**src/rtl/eth_pkt_if_to_avalon_st_bridge.sv**
```systemverilog
// eth_pkt_if to Avalon-ST bridge with a registered two-entry skid buffer.
// Also monitors framing and keeps packet/error counters.
//
// Ports:
//   clk_i, rst_n_i              clock, async active-low reset
//   pkt_data_i .. pkt_mod_i     eth_pkt_if input beat
//   pkt_ready_o                 registered input ready
//   st_*                        Avalon-ST source, readyLatency 0
//   cnt_clr_i                   sync clear of both counters
//   pkt_cnt_o                   forwarded eop count (wrapping)
//   err_cnt_o                   framing error count (saturating)
//   err_sop_o, err_orphan_o     registered framing error strobes
module eth_pkt_if_to_avalon_st_bridge #(
  parameter int DATA_W      = 64,
  parameter int BYTES       = DATA_W / 8,
  parameter int MOD_W       = $clog2(BYTES),
  parameter bit DROP_ORPHAN = 1'b1,
  parameter int PKT_CNT_W   = 32,
  parameter int ERR_CNT_W   = 16
) (
  input  logic                 clk_i,
  input  logic                 rst_n_i,
  input  logic [DATA_W-1:0]    pkt_data_i,
  input  logic                 pkt_val_i,
  input  logic                 pkt_sop_i,
  input  logic                 pkt_eop_i,
  input  logic [MOD_W-1:0]     pkt_mod_i,
  output logic                 pkt_ready_o,
  output logic [DATA_W-1:0]    st_data_o,
  output logic                 st_valid_o,
  output logic                 st_startofpacket_o,
  output logic                 st_endofpacket_o,
  output logic [MOD_W-1:0]     st_empty_o,
  input  logic                 st_ready_i,
  input  logic                 cnt_clr_i,
  output logic [PKT_CNT_W-1:0] pkt_cnt_o,
  output logic [ERR_CNT_W-1:0] err_cnt_o,
  output logic                 err_sop_o,
  output logic                 err_orphan_o
);

  typedef struct packed {
    logic [DATA_W-1:0] data;
    logic              sop;
    logic              eop;
    logic [MOD_W-1:0]  empty;
  } beat_t;

  beat_t main_q, main_d;
  beat_t skid_q, skid_d;
  beat_t in_beat;
  logic  main_v_q, main_v_d;
  logic  skid_v_q, skid_v_d;
  logic  rdy_q;
  logic  in_pkt_q, in_pkt_d;
  logic  err_sop_q, err_orph_q;
  logic  accept, xfer;
  logic  is_err_sop, is_orphan;
  logic  wr;

  logic [PKT_CNT_W-1:0] pkt_cnt_q;
  logic [ERR_CNT_W-1:0] err_cnt_q;

  assign accept = pkt_val_i & rdy_q;
  assign xfer   = main_v_q & st_ready_i;

  assign is_err_sop = accept & pkt_sop_i & in_pkt_q;
  assign is_orphan  = accept & ~pkt_sop_i & ~in_pkt_q;
  // Dropped orphans are still accepted, just never buffered.
  assign wr = accept & ~(is_orphan & DROP_ORPHAN);

  // mod counts valid bytes, empty counts unused ones; only eop beats carry it.
  always_comb begin
    in_beat      = '0;
    in_beat.data = pkt_data_i;
    in_beat.sop  = pkt_sop_i;
    in_beat.eop  = pkt_eop_i;
    if (pkt_eop_i && pkt_mod_i != '0)
      in_beat.empty = MOD_W'(BYTES) - pkt_mod_i;
  end

  // Ready is registered from skid occupancy, so an accept
  // can only happen while skid is empty.
  always_comb begin
    main_d   = main_q;
    main_v_d = main_v_q;
    skid_d   = skid_q;
    skid_v_d = skid_v_q;
    if (xfer) begin
      main_v_d = skid_v_q;
      if (skid_v_q) main_d = skid_q;
      skid_v_d = 1'b0;
    end
    if (wr) begin
      if (!main_v_q || xfer) begin
        main_d   = in_beat;
        main_v_d = 1'b1;
      end else begin
        skid_d   = in_beat;
        skid_v_d = 1'b1;
      end
    end
  end

  always_comb begin
    in_pkt_d = in_pkt_q;
    if (wr) in_pkt_d = (pkt_sop_i | in_pkt_q) & ~pkt_eop_i;
  end

  always_ff @(posedge clk_i or negedge rst_n_i) begin
    if (!rst_n_i) begin
      main_q     <= '0;
      skid_q     <= '0;
      main_v_q   <= 1'b0;
      skid_v_q   <= 1'b0;
      rdy_q      <= 1'b0;
      in_pkt_q   <= 1'b0;
      err_sop_q  <= 1'b0;
      err_orph_q <= 1'b0;
    end else begin
      main_q     <= main_d;
      skid_q     <= skid_d;
      main_v_q   <= main_v_d;
      skid_v_q   <= skid_v_d;
      rdy_q      <= ~skid_v_d;
      in_pkt_q   <= in_pkt_d;
      err_sop_q  <= is_err_sop;
      err_orph_q <= is_orphan;
    end
  end

  always_ff @(posedge clk_i or negedge rst_n_i) begin
    if (!rst_n_i) begin
      pkt_cnt_q <= '0;
      err_cnt_q <= '0;
    end else if (cnt_clr_i) begin
      pkt_cnt_q <= '0;
      err_cnt_q <= '0;
    end else begin
      if (xfer && main_q.eop)
        pkt_cnt_q <= pkt_cnt_q + PKT_CNT_W'(1);
      if ((err_sop_q || err_orph_q) && err_cnt_q != '1)
        err_cnt_q <= err_cnt_q + ERR_CNT_W'(1);
    end
  end

  assign pkt_ready_o        = rdy_q;
  assign st_data_o          = main_q.data;
  assign st_valid_o         = main_v_q;
  assign st_startofpacket_o = main_q.sop;
  assign st_endofpacket_o   = main_q.eop;
  assign st_empty_o         = main_q.empty;
  assign pkt_cnt_o          = pkt_cnt_q;
  assign err_cnt_o          = err_cnt_q;
  assign err_sop_o          = err_sop_q;
  assign err_orphan_o       = err_orph_q;

endmodule

```
**config.mk**
```make
export PLATFORM = asap7
export DESIGN_NAME = eth_pkt_if_to_avalon_st_bridge
export DESIGN_NICKNAME = d
export VERILOG_FILES = /design/src/rtl/eth_pkt_if_to_avalon_st_bridge.sv
export SDC_FILE = /design/constraint.sdc
export NUM_CORES = 1
export LEC_CHECK = 0
export BUFFER_PORTS_ARGS = -buffer_cell BUFx2_ASAP7_75t_R
export CORE_MARGIN = 1
export CORE_UTILIZATION = 57
export CORNER = TC
export CTS_CLUSTER_DIAMETER = 40
export DETAILED_ROUTE_END_ITERATION = 10
export PLACE_DENSITY_LB_ADDON = 0.12
export SYNTH_ARGS = -nofsm -noshare
export SYNTH_HDL_FRONTEND = slang
export SYNTH_SLANG_ARGS = --single-unit
```
**constraint.sdc**
```tcl
# times in ps, capacitances in fF
create_clock -name clk_i -period 340 [get_ports clk_i]
set_clock_uncertainty 5 [all_clocks]
set_input_delay 17 -clock clk_i [delete_from_list [all_inputs] [get_ports clk_i]]
set_output_delay 17 -clock clk_i [all_outputs]
set_load 2 [all_outputs]
```
**asap7_excerpts/config.mk**
```make
# Some lines of asap7/config.mk
# The design's config.mk overrides what is set with ?=.
export DONT_USE_CELLS          = *x1p*_ASAP7* *xp*_ASAP7*
export DONT_USE_CELLS          += SDF* ICG*
export IO_PLACER_H             ?= M4
export IO_PLACER_V             ?= M5
export PLACE_DENSITY ?= 0.60
export MIN_ROUTING_LAYER       ?= M2
export MIN_CLK_ROUTING_LAYER   ?= M4
export MAX_ROUTING_LAYER       ?= M7
```
**asap7_excerpts/tech.lef**
```lef
# Some lines of asap7/lef/asap7_tech_1x_201209.lef
LAYER M1
  TYPE ROUTING ;
  DIRECTION VERTICAL ;
  PITCH 0.036 ;
  WIDTH 0.018 ;
END M1
LAYER M2
  TYPE ROUTING ;
  DIRECTION HORIZONTAL ;
  WIDTH 0.018 ;
  PITCH 0.045 0.036 ;
END M2
LAYER M3
  TYPE ROUTING ;
  DIRECTION VERTICAL ;
  PITCH 0.036 ;
  WIDTH 0.018 ;
END M3
LAYER M4
  TYPE ROUTING ;
  DIRECTION HORIZONTAL ;
  PITCH 0.048 ;
  WIDTH 0.024 ;
END M4
LAYER M5
  TYPE ROUTING ;
  DIRECTION VERTICAL ;
  PITCH 0.048 ;
  WIDTH 0.024 ;
END M5
LAYER M6
  TYPE ROUTING ;
  DIRECTION HORIZONTAL ;
  PITCH 0.064 ;
  WIDTH 0.032 ;
END M6
LAYER M7
  TYPE ROUTING ;
  DIRECTION VERTICAL ;
  PITCH 0.064 ;
  WIDTH 0.032 ;
  TYPE ROUTING ;
  DIRECTION VERTICAL ;
END M7
# Some lines of asap7/lef/asap7sc7p5t_28_R_1x_220121a.lef
SITE asap7sc7p5t
  CLASS CORE ;
  SIZE 0.054 BY 0.270 ;
END asap7sc7p5t
```
**asap7_excerpts/setRC.tcl**
```tcl
# Some lines of asap7/setRC.tcl
# kohm/um and fF/um, for estimates until the routed wires are extracted.
set_layer_rc -layer M2 -resistance 4.62311E-02 -capacitance 1.84542E-01
set_layer_rc -layer M3 -resistance 3.63251E-02 -capacitance 1.53955E-01
set_layer_rc -layer M4 -resistance 2.03083E-02 -capacitance 1.89434E-01
set_layer_rc -layer M5 -resistance 1.93005E-02 -capacitance 1.71593E-01
set_layer_rc -layer M6 -resistance 1.18619E-02 -capacitance 1.76146E-01
set_layer_rc -layer M7 -resistance 1.25311E-02 -capacitance 1.47030E-01
set_wire_rc -signal -resistance 3.23151E-02 -capacitance 1.73323E-01
set_wire_rc -clock -resistance 5.13971E-02 -capacitance 1.44549E-01
```
**asap7_excerpts/cells.lib**
```liberty
/* An excerpt, not the whole library; the values are those that the flow read. Cells: for some kinds
   of gate, the type with the most instances after synthesis (run 1). It also covers part of the
   worst setup path after synthesis (run 1). Delay tables are given for some arcs of that path, cut
   to the rows and columns near its slews and loads. Units and nominal conditions, the same in each
   file, are given once. Everything else is left out. */
/* asap7/lib/NLDM/asap7sc7p5t_AO_RVT_TT_nldm_211120.lib.gz */
library (asap7sc7p5t_AO_RVT_TT_nldm_211120) {
  delay_model : table_lookup;
  capacitive_load_unit (1,ff);
  leakage_power_unit : "1pW";
  time_unit : "1ps";
  voltage_unit : "1V";
  nom_temperature : 25;
  nom_voltage : 0.7;
  operating_conditions (PVT_0P7V_25C) {
    process : 1;
    temperature : 25;
    voltage : 0.7;
  }
  cell (AO21x1_ASAP7_75t_R) {
    area : 0.08748;
    leakage_power () {
      value : 121.333;
    }
    pin (Y) {
      direction : output;
      function : "(A1 * A2) + (B)";
      max_capacitance : 46.08;
    }
    pin (A1) {
      direction : input;
      capacitance : 0.556025;
    }
    pin (A2) {
      direction : input;
      capacitance : 0.57002;
    }
    pin (B) {
      direction : input;
      capacitance : 0.570737;
    }
  }
}
/* asap7/lib/NLDM/asap7sc7p5t_INVBUF_RVT_TT_nldm_220122.lib.gz */
library (asap7sc7p5t_INVBUF_RVT_TT_nldm_211120) {
  lu_table_template (delay_template_7x7_x1) {
    variable_1 : input_net_transition;
    variable_2 : total_output_net_capacitance;
  }
  cell (BUFx6f_ASAP7_75t_R) {
    area : 0.1458;
    pin (Y) {
      direction : output;
      function : "A";
      max_capacitance : 184.32;
      timing () {
        related_pin : "A";
        timing_sense : positive_unate;
        timing_type : combinational;
        cell_fall (delay_template_7x7_x1) {
          index_1 ("20, 40");
          index_2 ("2.88, 5.76, 11.52, 23.04");
          values ( \
            "21.2604, 23.4789, 27.2467, 33.9522", \
            "27.2737, 29.6023, 33.501, 40.2615" \
          );
        }
      }
    }
    pin (A) {
      direction : input;
      capacitance : 1.20287;
    }
  }
  cell (INVx1_ASAP7_75t_R) {
    area : 0.04374;
    leakage_power () {
      value : 51.1588;
    }
    pin (Y) {
      direction : output;
      function : "!A";
      max_capacitance : 46.08;
    }
    pin (A) {
      direction : input;
      capacitance : 0.619928;
    }
  }
}
/* asap7/lib/NLDM/asap7sc7p5t_OA_RVT_TT_nldm_211120.lib.gz */
library (asap7sc7p5t_OA_RVT_TT_nldm_211120) {
  lu_table_template (delay_template_7x7_x1) {
    variable_1 : input_net_transition;
    variable_2 : total_output_net_capacitance;
  }
  cell (OAI21x1_ASAP7_75t_R) {
    area : 0.11664;
    pin (Y) {
      direction : output;
      function : "(!A1 * !A2) + (!B)";
      max_capacitance : 46.08;
      timing () {
        related_pin : "A2";
        timing_sense : negative_unate;
        timing_type : combinational;
        cell_rise (delay_template_7x7_x1) {
          index_1 ("20, 40");
          index_2 ("0.72, 1.44, 2.88");
          values ( \
            "14.1583, 17.2087, 22.8561", \
            "17.7709, 21.4119, 27.9083" \
          );
        }
      }
    }
    pin (A1) {
      direction : input;
      capacitance : 1.1124;
    }
    pin (A2) {
      direction : input;
      capacitance : 0.952497;
    }
    pin (B) {
      direction : input;
      capacitance : 1.25069;
    }
  }
}
/* asap7/lib/NLDM/asap7sc7p5t_SEQ_RVT_TT_nldm_220123.lib */
library (asap7sc7p5t_SEQ_RVT_TT_nldm_220123) {
  lu_table_template (delay_template_7x7) {
    variable_1 : input_net_transition;
    variable_2 : total_output_net_capacitance;
  }
  cell (DFFASRHQNx1_ASAP7_75t_R) {
    area : 0.37908;
    leakage_power () {
      value : 288.555;
    }
    pin (QN) {
      direction : output;
      function : "IQN";
      max_capacitance : 46.08;
      timing () {
        related_pin : "CLK";
        timing_sense : non_unate;
        timing_type : rising_edge;
        cell_fall (delay_template_7x7) {
          index_1 ("5, 10");
          index_2 ("2.88, 5.76");
          values ( \
            "67.2161, 80.6453", \
            "68.9454, 82.3745" \
          );
        }
      }
    }
    pin (CLK) {
      direction : input;
      capacitance : 0.462899;
    }
    pin (D) {
      direction : input;
      capacitance : 0.561679;
    }
    pin (RESETN) {
      direction : input;
      capacitance : 0.73979;
    }
    pin (SETN) {
      direction : input;
      capacitance : 1.07945;
    }
    ff (IQN,IQNN) {
      clear : "!SETN";
      clocked_on : "CLK";
      next_state : "!D";
      preset : "!RESETN";
    }
  }
}
/* asap7/lib/NLDM/asap7sc7p5t_SIMPLE_RVT_TT_nldm_211120.lib.gz */
library (asap7sc7p5t_SIMPLE_RVT_TT_nldm_211120) {
  lu_table_template (delay_template_7x7_x1) {
    variable_1 : input_net_transition;
    variable_2 : total_output_net_capacitance;
  }
  cell (AND3x2_ASAP7_75t_R) {
    area : 0.10206;
    pin (Y) {
      direction : output;
      function : "(A * B * C)";
      max_capacitance : 92.16;
      timing () {
        related_pin : "C";
        timing_sense : positive_unate;
        timing_type : combinational;
        cell_rise (delay_template_7x7_x1) {
          index_1 ("5, 10, 20");
          index_2 ("1.44, 2.88");
          values ( \
            "28.4728, 32.6831", \
            "29.4697, 33.7003", \
            "31.2282, 35.4503" \
          );
        }
      }
    }
    pin (A) {
      direction : input;
      capacitance : 0.590458;
    }
    pin (B) {
      direction : input;
      capacitance : 0.550805;
    }
    pin (C) {
      direction : input;
      capacitance : 0.584114;
    }
  }
  cell (OR3x1_ASAP7_75t_R) {
    area : 0.08748;
    pin (Y) {
      direction : output;
      function : "(A) + (B) + (C)";
      max_capacitance : 46.08;
      timing () {
        related_pin : "A";
        timing_sense : positive_unate;
        timing_type : combinational;
        cell_fall (delay_template_7x7_x1) {
          index_1 ("10, 20, 40");
          index_2 ("2.88, 5.76");
          values ( \
            "36.3023, 46.604", \
            "39.1567, 49.4658", \
            "44.7739, 55.0552" \
          );
        }
      }
    }
    pin (A) {
      direction : input;
      capacitance : 0.591509;
    }
    pin (B) {
      direction : input;
      capacitance : 0.553062;
    }
    pin (C) {
      direction : input;
      capacitance : 0.553348;
    }
  }
}
```
; ---- Use of the excerpt's cells after synthesis (run 1)
[synth_cell_usage]
columns = cell, n, area_um2
row1 = INVx1, 195, 8.529
row2 = DFFASRHQNx1, 192, 72.783
row3 = AO21x1, 140, 12.247
row4 = OR3x1, 20, 1.750
row5 = OAI21x1, 6, 0.700
row6 = BUFx6f, 1, 0.146
row7 = AND3x2, 1, 0.102
row8 = other types (24), 438, 43.142
row9 = total, 993, 139.399

; ---- Slew, load and delay along the worst setup path after synthesis (run 1)
; OpenSTA, ideal clock, no wires.
[synth_launch]
kind = reg-to-reg
launch_clk_at_ps = 0.0
[synth_arcs]
columns = cell, pins, edge_in_out, in_slew_ps, output_load_fF, cell_delay_ps, t_out_ps
row1 = DFFASRHQNx1, CLK -> QN, rise -> fall, 0.0, 3.53, 68.5, 68.5
row2 = OR4x1, B -> Y, fall -> fall, 42.3, 1.64, 47.6, 116.1
row3 = OR5x1, E -> Y, fall -> fall, 20.8, 2.66, 59.2, 175.3
row4 = BUFx6f, A -> Y, fall -> fall, 30.2, 6.49, 27.1, 202.4
row5 = OR3x1, A -> Y, fall -> fall, 12.7, 3.02, 37.6, 240.0
row6 = OAI21x1, A2 -> Y, fall -> rise, 27.0, 0.58, 14.8, 254.8
row7 = AND3x2, C -> Y, rise -> rise, 16.7, 0.56, 28.1, 282.9
[synth_capture]
arrival_time_ps = 282.9
required_time_ps = 315.1
slack_ps = 32.3

==> results of run 1 <==
==> per-layer routing <==
layer,up-vias,share of wire,track usage
M2,6365,0.31,0.299
M7,-,0,0
M1,4379,-,-
M5,0,0.034,0.0321
M3,972,0.52,0.287
M4,127,0.13,0.0345
M6,0,0,0
==> cell type report <==
cell class	count	share of cell area
clock buffers	20	0.0201
clock inverters	10	0.00809
inverters	196	0.0450
multi-input cells	542	0.279
flip-flops and latches	192	0.381
well taps	114	0.0174
tie cells	192	0.0440
repair buffers	521	0.205
==> cell usage after synthesis, types with 3 or more instances <==
master	count	area, um^2
AND2x2	31	2.71
AND3x1	87	7.61
AND4x1	5	0.510
AO21x1	140	12.2
AOI21x1	4	0.467
BUFx2	58	4.23
BUFx3	3	0.262
DFFASRHQNx1	192	72.8
INVx1	195	8.53
NAND2x1	84	7.35
NOR2x1	7	0.612
NOR3x1	3	0.481
OA211x2	71	8.28
OA21x2	3	0.306
OAI21x1	6	0.700
OR2x2	11	0.962
OR3x1	20	1.75
OR4x1	26	2.65
OR5x1	11	1.28
XNOR2x1	7	1.22
XNOR2x2	19	3.05
==> flip-flops by register name, summed over array words and instances, names as in the netlist, 3 cells and up <==
register	count
skid_q	69
st_data_o	64
pkt_cnt_o	32
err_cnt_o	16
st_empty_o	3
==> critical path: cells and delay by family (launching register included) <==
kind | cells | cell delay, ps
xor gates and xnor gates | 1 | 31
DFF | 1 | 68
and+or+nand+nor | 4 | 203
==> metrics by stage <==
stage | utilization | instances | setup WS [ps] | power [mW] | cell area, um^2
finish | 0.795 | 1787 | 11.5 | 2.95 | 191
floorplan | - | 1184 | 32.3 | 1.97 | 148
global placement | 0.684 | 1465 | 14.2 | 2.22 | 164
global route | 0.795 | 1787 | 4.36 | 3.04 | 191
detailed placement | 0.684 | 1465 | 11.2 | 2.23 | 164
CTS | 0.794 | 1784 | 3.06 | 2.92 | 191
==> cell families (layout without fill, tap and decap cells) <==
kind of cell,Yosys count,count (layout),share of synthesized area
DFF,192,192,0.522
AOI/OAI and AO/OA,229,229,0.164
buffers and inverters,258,747,0.0949
xor gates and xnor gates,27,27,0.0318
and+or+nand+nor,286,286,0.187
other,1,192,0.000314
==> what timing repair did <==
action,4_1_cts,5_1_grt
setup buffers,0,2
setup endpoints to repair,0,25
hold endpoints to repair,222,2
hold buffers,289,1
==> worst max path at each step <==
| stage | start | endpoint | slack [ps] | cells after the start |
|---|---|---|---|---|
| finish | pkt_cnt_o[3] | pkt_cnt_o[23] | 12 | 5 |
| global route | pkt_cnt_o[3] | pkt_cnt_o[23] | 4 | 5 |
| CTS | pkt_cnt_o[3] | pkt_cnt_o[23] | 3 | 5 |
| detailed placement | pkt_cnt_o[3] | pkt_cnt_o[23] | 11 | 5 |
| global placement | pkt_cnt_o[3] | pkt_cnt_o[23] | 14 | 5 |
| floorplan | pkt_cnt_o[1] | pkt_cnt_o[27] | 32 | 6 |
==> power by group <==
part | total [mW] | internal (mW) | leakage, nW | switching (mW)
Sequential | 1.09 | 0.956 | 31.3 | 0.138
Combinational | 1.36 | 0.728 | 98.9 | 0.631
Clock | 0.501 | 0.249 | 6.80 | 0.252
Total | 2.95 | 1.93 | 137 | 1.02
==> flow_summary.json, run 1 <==
{
  "whs_path_depth": 5,
  "synth_seq_cells": 192,
  "cp_slowest_cell": "OR5x2",
  "die_area_um2": 311,
  "drc_errors": 0,
  "yosys_warnings": 1,
  "outcome": "finished, final reports clean",
  "async_flop_share": 1.00,
  "finalCriticalPeriod_ps": 328,
  "reg2reg_depth": 5,
  "r2r_setup_slack_ps": 12,
  "cp_max_fo": 12,
  "period_share": 0.966,
  "tightest_slew_ps": 187,
  "overflow": 0,
  "syn_to_final_growth_pct": 37.1,
  "clk_latency_ps": 87,
  "cts_buffer_depth": 2,
  "register_area_um2": 72.8,
  "hold_violations": 0,
  "setup_viol": 0,
  "slowest_delay_ps": 81,
  "ant_nets": 0,
  "rows": 57,
  "drt-m2-wl_mm": 1.06,
  "ys_types": 31,
  "fmax_mhz": 3040,
  "nets": 1736,
  "cts_tree": "built",
  "io_pins": 195,
  "hold_path_class": "input pin to flop",
  "dr.pass1.iters": 4,
  "final_common_cell": "BUFx2",
  "drv_cap": 0,
  "core-area_um2": 240,
  "cts.clk_slew.worst_paths_ps": 17,
  "grt_util_all_layers": 0.133,
  "ir_drop_uv": 6410,
  "crit_chain": "OR4x1 -> OR5x2 -> OR5x1 -> XNOR2x2 -> AND2x2",
  "final_cell_mix": "BUFx2, INVx1, DFFASRHQNx1, TIEHIx1, AO21x1",
  "start_util": 0.580,
  "wl_m4_um": 438,
  "r2r_end": "pkt_cnt_o[23]",
  "avgSynthCellArea_um2": 0.140,
  "htreeDepth": 4,
  "grt_max_degree": 77,
  "max_slew_margin": 0.416,
  "die_w_um": 17.6,
  "critical_path_class": "flop to flop",
  "fin_setup_tns_ps": 0,
  "arrival_ps": 388,
  "slew_viol_final": 0,
  "port-buffer-count": 194,
  "gp_congestion": 0.576,
  "worstPathRequired_ps": 400,
  "drt-initial-drc-count": 271,
  "grt_pass1_wl_mm": 5.40,
  "hpwl_mm": 2.07,
  "die_y_um": 17.6,
  "multi_input_area_um2": 53.4,
  "hp-start": "cnt_clr_i",
  "cts_made_buffers": 17,
  "synth.cell_area_um2": 139,
  "seq_area_frac_synth": 0.522,
  "vias": 11843,
  "detail_route.wl_per_cell_um": 1.88,
  "worstReg2RegStart": "pkt_cnt_o[3]",
  "route.m3.wl_mm": 1.75,
  "startpoint_type": "flop",
  "syn-instance-count": 993,
  "cts.sinks": 192,
  "grt_pass1_vias": 11177,
  "pwr_density_cell_nw_per_um2": 15500,
  "antenna_cells": 0,
  "rsz0062_at_grt": "no",
  "via_per_inst": 6.63,
  "ys.flop_type": "DFFASRHQNx1",
  "final_layout_size_suffix_gt1_frac": 0.415,
  "fillerInstances": 1135,
  "end_kind": "flop",
  "p_leak_nw": 137,
  "hold_slack_ps": 2.39,
  "wirelength_mm": 3.37,
  "min_to": "err_cnt_o[9]",
  "root_buffer": "BUFx4"
}
No activity file was read; power rests on OpenSTA's default activity.
==> inputs of run 2 (changes only) <==
--- a/config.mk
+++ b/config.mk
@@ -5,6 +5,7 @@
 export SDC_FILE = /design/constraint.sdc
 export NUM_CORES = 1
 export LEC_CHECK = 0
+export ABC_AREA = 1
 export BUFFER_PORTS_ARGS = -buffer_cell BUFx2_ASAP7_75t_R
 export CORE_MARGIN = 1
 export CORE_UTILIZATION = 57
==> constraint.sdc (replaced) <==
# times in ps, capacitances in fF
create_clock -name clk_i -period 340 [get_ports clk_i]
set_clock_uncertainty 5 [all_clocks]
set_input_delay 34 -clock clk_i [delete_from_list [all_inputs] [get_ports clk_i]]
set_output_delay 34 -clock clk_i [all_outputs]
set_load 2 [all_outputs]
==> run 2 against run 1 <==
Cell area grew 2.6%. Count of clock-buffer cells in the layout decreased by 2. Core utilization fell by 6.1 points. First-iteration DRC count is 11% higher. Die area rose by 10%. Power is 9.4% lower. Register-to-register slack better by 7 ps. Routed wire length is 0.68% higher. Combinational power down 16%. Global-route usage fell by 1.3 points.
==> flow_summary.json, run 2 <==
{
  "fin_setup_tns_ps": 0,
  "clk_latency_ps": 87,
  "cts_tree": "built",
  "drt-m2-wl_mm": 1.14,
  "cts_made_buffers": 17,
  "fmax_mhz": 3110,
  "cts_buffer_depth": 2,
  "root_buffer": "BUFx4",
  "cts.clk_slew.worst_paths_ps": 18,
  "dr.pass1.iters": 3,
  "detail_route.wl_per_cell_um": 1.85,
  "max_slew_margin": 0.462,
  "antenna_cells": 0,
  "grt_util_all_layers": 0.120,
  "dpl_worst_slack_ps": 38.3,
  "slew_viol_final": 0,
  "tightest_slew_ps": 172,
  "die_w_um": 18.5,
  "ant_nets": 0,
  "fin_ws_ps": 18.8,
  "via_per_inst": 6.51,
  "synthTopCellsByCount": "INVx1, DFFASRHQNx1, AND3x1, AND2x2, NOR2x1",
  "grt_pass1_vias": 11223,
  "final_layout_size_suffix_gt1_frac": 0.339,
  "placed_area_um2": 179,
  "final_cell_mix": "BUFx2, INVx1, DFFASRHQNx1, TIEHIx1, AND3x1",
  "ys_types": 34,
  "drv_cap": 0,
  "worstReg2RegStart": "st_valid_o",
  "synth.cell_area_um2": 156,
  "ir_drop_uv": 5850,
  "largest_register_ff_count": 69,
  "finalCriticalPeriod_ps": 321,
  "drc_errors": 0,
  "synth_most_common_cell": "INVx1",
  "synth_seq_cells": 192,
  "die_y_um": 18.5,
  "rsz0062_at_grt": "no",
  "port-buffer-count": 194,
  "crit_start": "st_valid_o",
  "hold_violations": 0,
  "vias": 11903,
  "rows": 60,
  "yosysTopAreaCell": "DFFASRHQNx1",
  "hpwl_mm": 2.29,
  "outcome": "finished, final reports clean",
  "gp_congestion": 0.526,
  "p_leak_nw": 139,
  "cts.sinks": 192,
  "pwr_density_cell_nw_per_um2": 13700,
  "utilization": 0.734,
  "wl_m4_um": 412,
  "arrival_ps": 383,
  "worstPathRequired_ps": 401,
  "finalInstanceArea_um2": 196,
  "route.m3.wl_mm": 1.73,
  "largest-register": "skid_q",
  "io_pins": 195,
  "ys.flop_type": "DFFASRHQNx1",
  "period_share": 0.945,
  "critical_path_class": "flop to flop",
  "avgSynthCellArea_um2": 0.131,
  "end_kind": "flop",
  "nets": 1771,
  "hold_path_class": "input pin to flop",
  "yosys_warnings": 1,
  "synth_top_area_share": 0.467,
  "startpoint_type": "flop",
  "core-area_um2": 267,
  "grt_max_degree": 70,
  "wirelength_mm": 3.39,
  "die_area_um2": 343,
  "start_util": 0.584,
  "syn_to_final_growth_pct": 25.8,
  "syn-instance-count": 1186,
  "setup_viol": 0,
  "synth_area_leaders": "DFFASRHQNx1, AND3x1, AND2x2, INVx1, NOR2x1",
  "grt_pass1_wl_mm": 5.45,
  "async_flop_share": 1.00,
  "drt-initial-drc-count": 302,
  "final_common_cell": "BUFx2",
  "hp-start": "pkt_val_i",
  "cp_max_fo": 44,
  "seq_area_frac_synth": 0.467,
  "overflow": 0,
  "htreeDepth": 4
}
[run 2: cell count changes in the layout (fill, tap and decap cells not counted), sizes merged, moves of 19 or more]
| cell | change |
|---|---|
| NOR2 | +81 |
| AOI21 | +19 |
| AND2 | +118 |
| OR4 | -26 |
| OR3 | +52 |
| AO21 | -61 |
| XNOR2 | -26 |
| OA211 | -69 |
| AND3 | +63 |
| BUF | -160 |
[run 2: cells by family after synthesis]
logic type	Yosys count	synth area share
xor gates and xnor gates	7	0.00721
AOI/OAI and AO/OA	141	0.0926
buffers and inverters	275	0.0935
DFF	192	0.467
other	1	0.000281
and+or+nand+nor	570	0.339
[run 2: path summary, 6_finish.rpt]
kind	cells past startpoint	slack, ps	end
min reg2reg	1	54	err_orphan_o
max reg2reg	7	19	st_data_o[8]
max in group asynchronous	5	257	skid_q[23]
min	4	5	in_pkt_q
max	7	19	st_data_o[8]
min in group asynchronous	5	15	skid_q[42]
[run 2: through the flow]
stage | hold slack [ps] | std cells | power, mW
6_report | 4.52 | 1829 | 2.68
5_1_grt | 0.562 | 1829 | 2.77
4_1_cts | 2.46 | 1828 | 2.68
3_5_place_dp | 54.9 | 1652 | 2.14
3_3_place_gp | 52.1 | 1652 | 2.13
2_1_floorplan | 7.84 | 1377 | 1.89
[run 2: repair_timing]
item	4_1_cts	5_1_grt
hold buffers	145	1
hold endpoints to repair	212	3
setup buffers	0	0
endpoints found under the setup margin	0	0
[run 2: metal layers]
metal / vias up / GRT usage / part of all wire
M1: 4530 / - / -
M2: 6397 / 0.273 / 0.34
M3: 856 / 0.253 / 0.51
M4: 120 / 0.0334 / 0.12
M5: 0 / 0.0289 / 0.033
M6: 0 / 0 / 0
M7: - / 0 / 0
[run 2: cell type report]
type	count	area (um^2)
Fill cell	1453	70.9
Tap cell	120	3.50
Timing Repair Buffer	363	27.4
Multi-Input combinational cell	718	68.4
Clock inverter	13	2.49
Inverter	213	9.42
Tie cell	192	8.40
Clock buffer	18	3.57
Sequential cell	192	72.8
[run 2: critical path: stages, from the launching register on]
cell	delay, ps
DFFASRHQNx1	76
NOR2x1	33
NOR2x2	24
BUFx3	34
INVx2	15
BUFx6f	34
AND3x1	40
OR3x1	17
[run 2: where the power goes]
part | internal, mW | switching [mW]
Combinational | 0.537 | 0.606
Clock | 0.244 | 0.277
Sequential | 0.931 | 0.0805
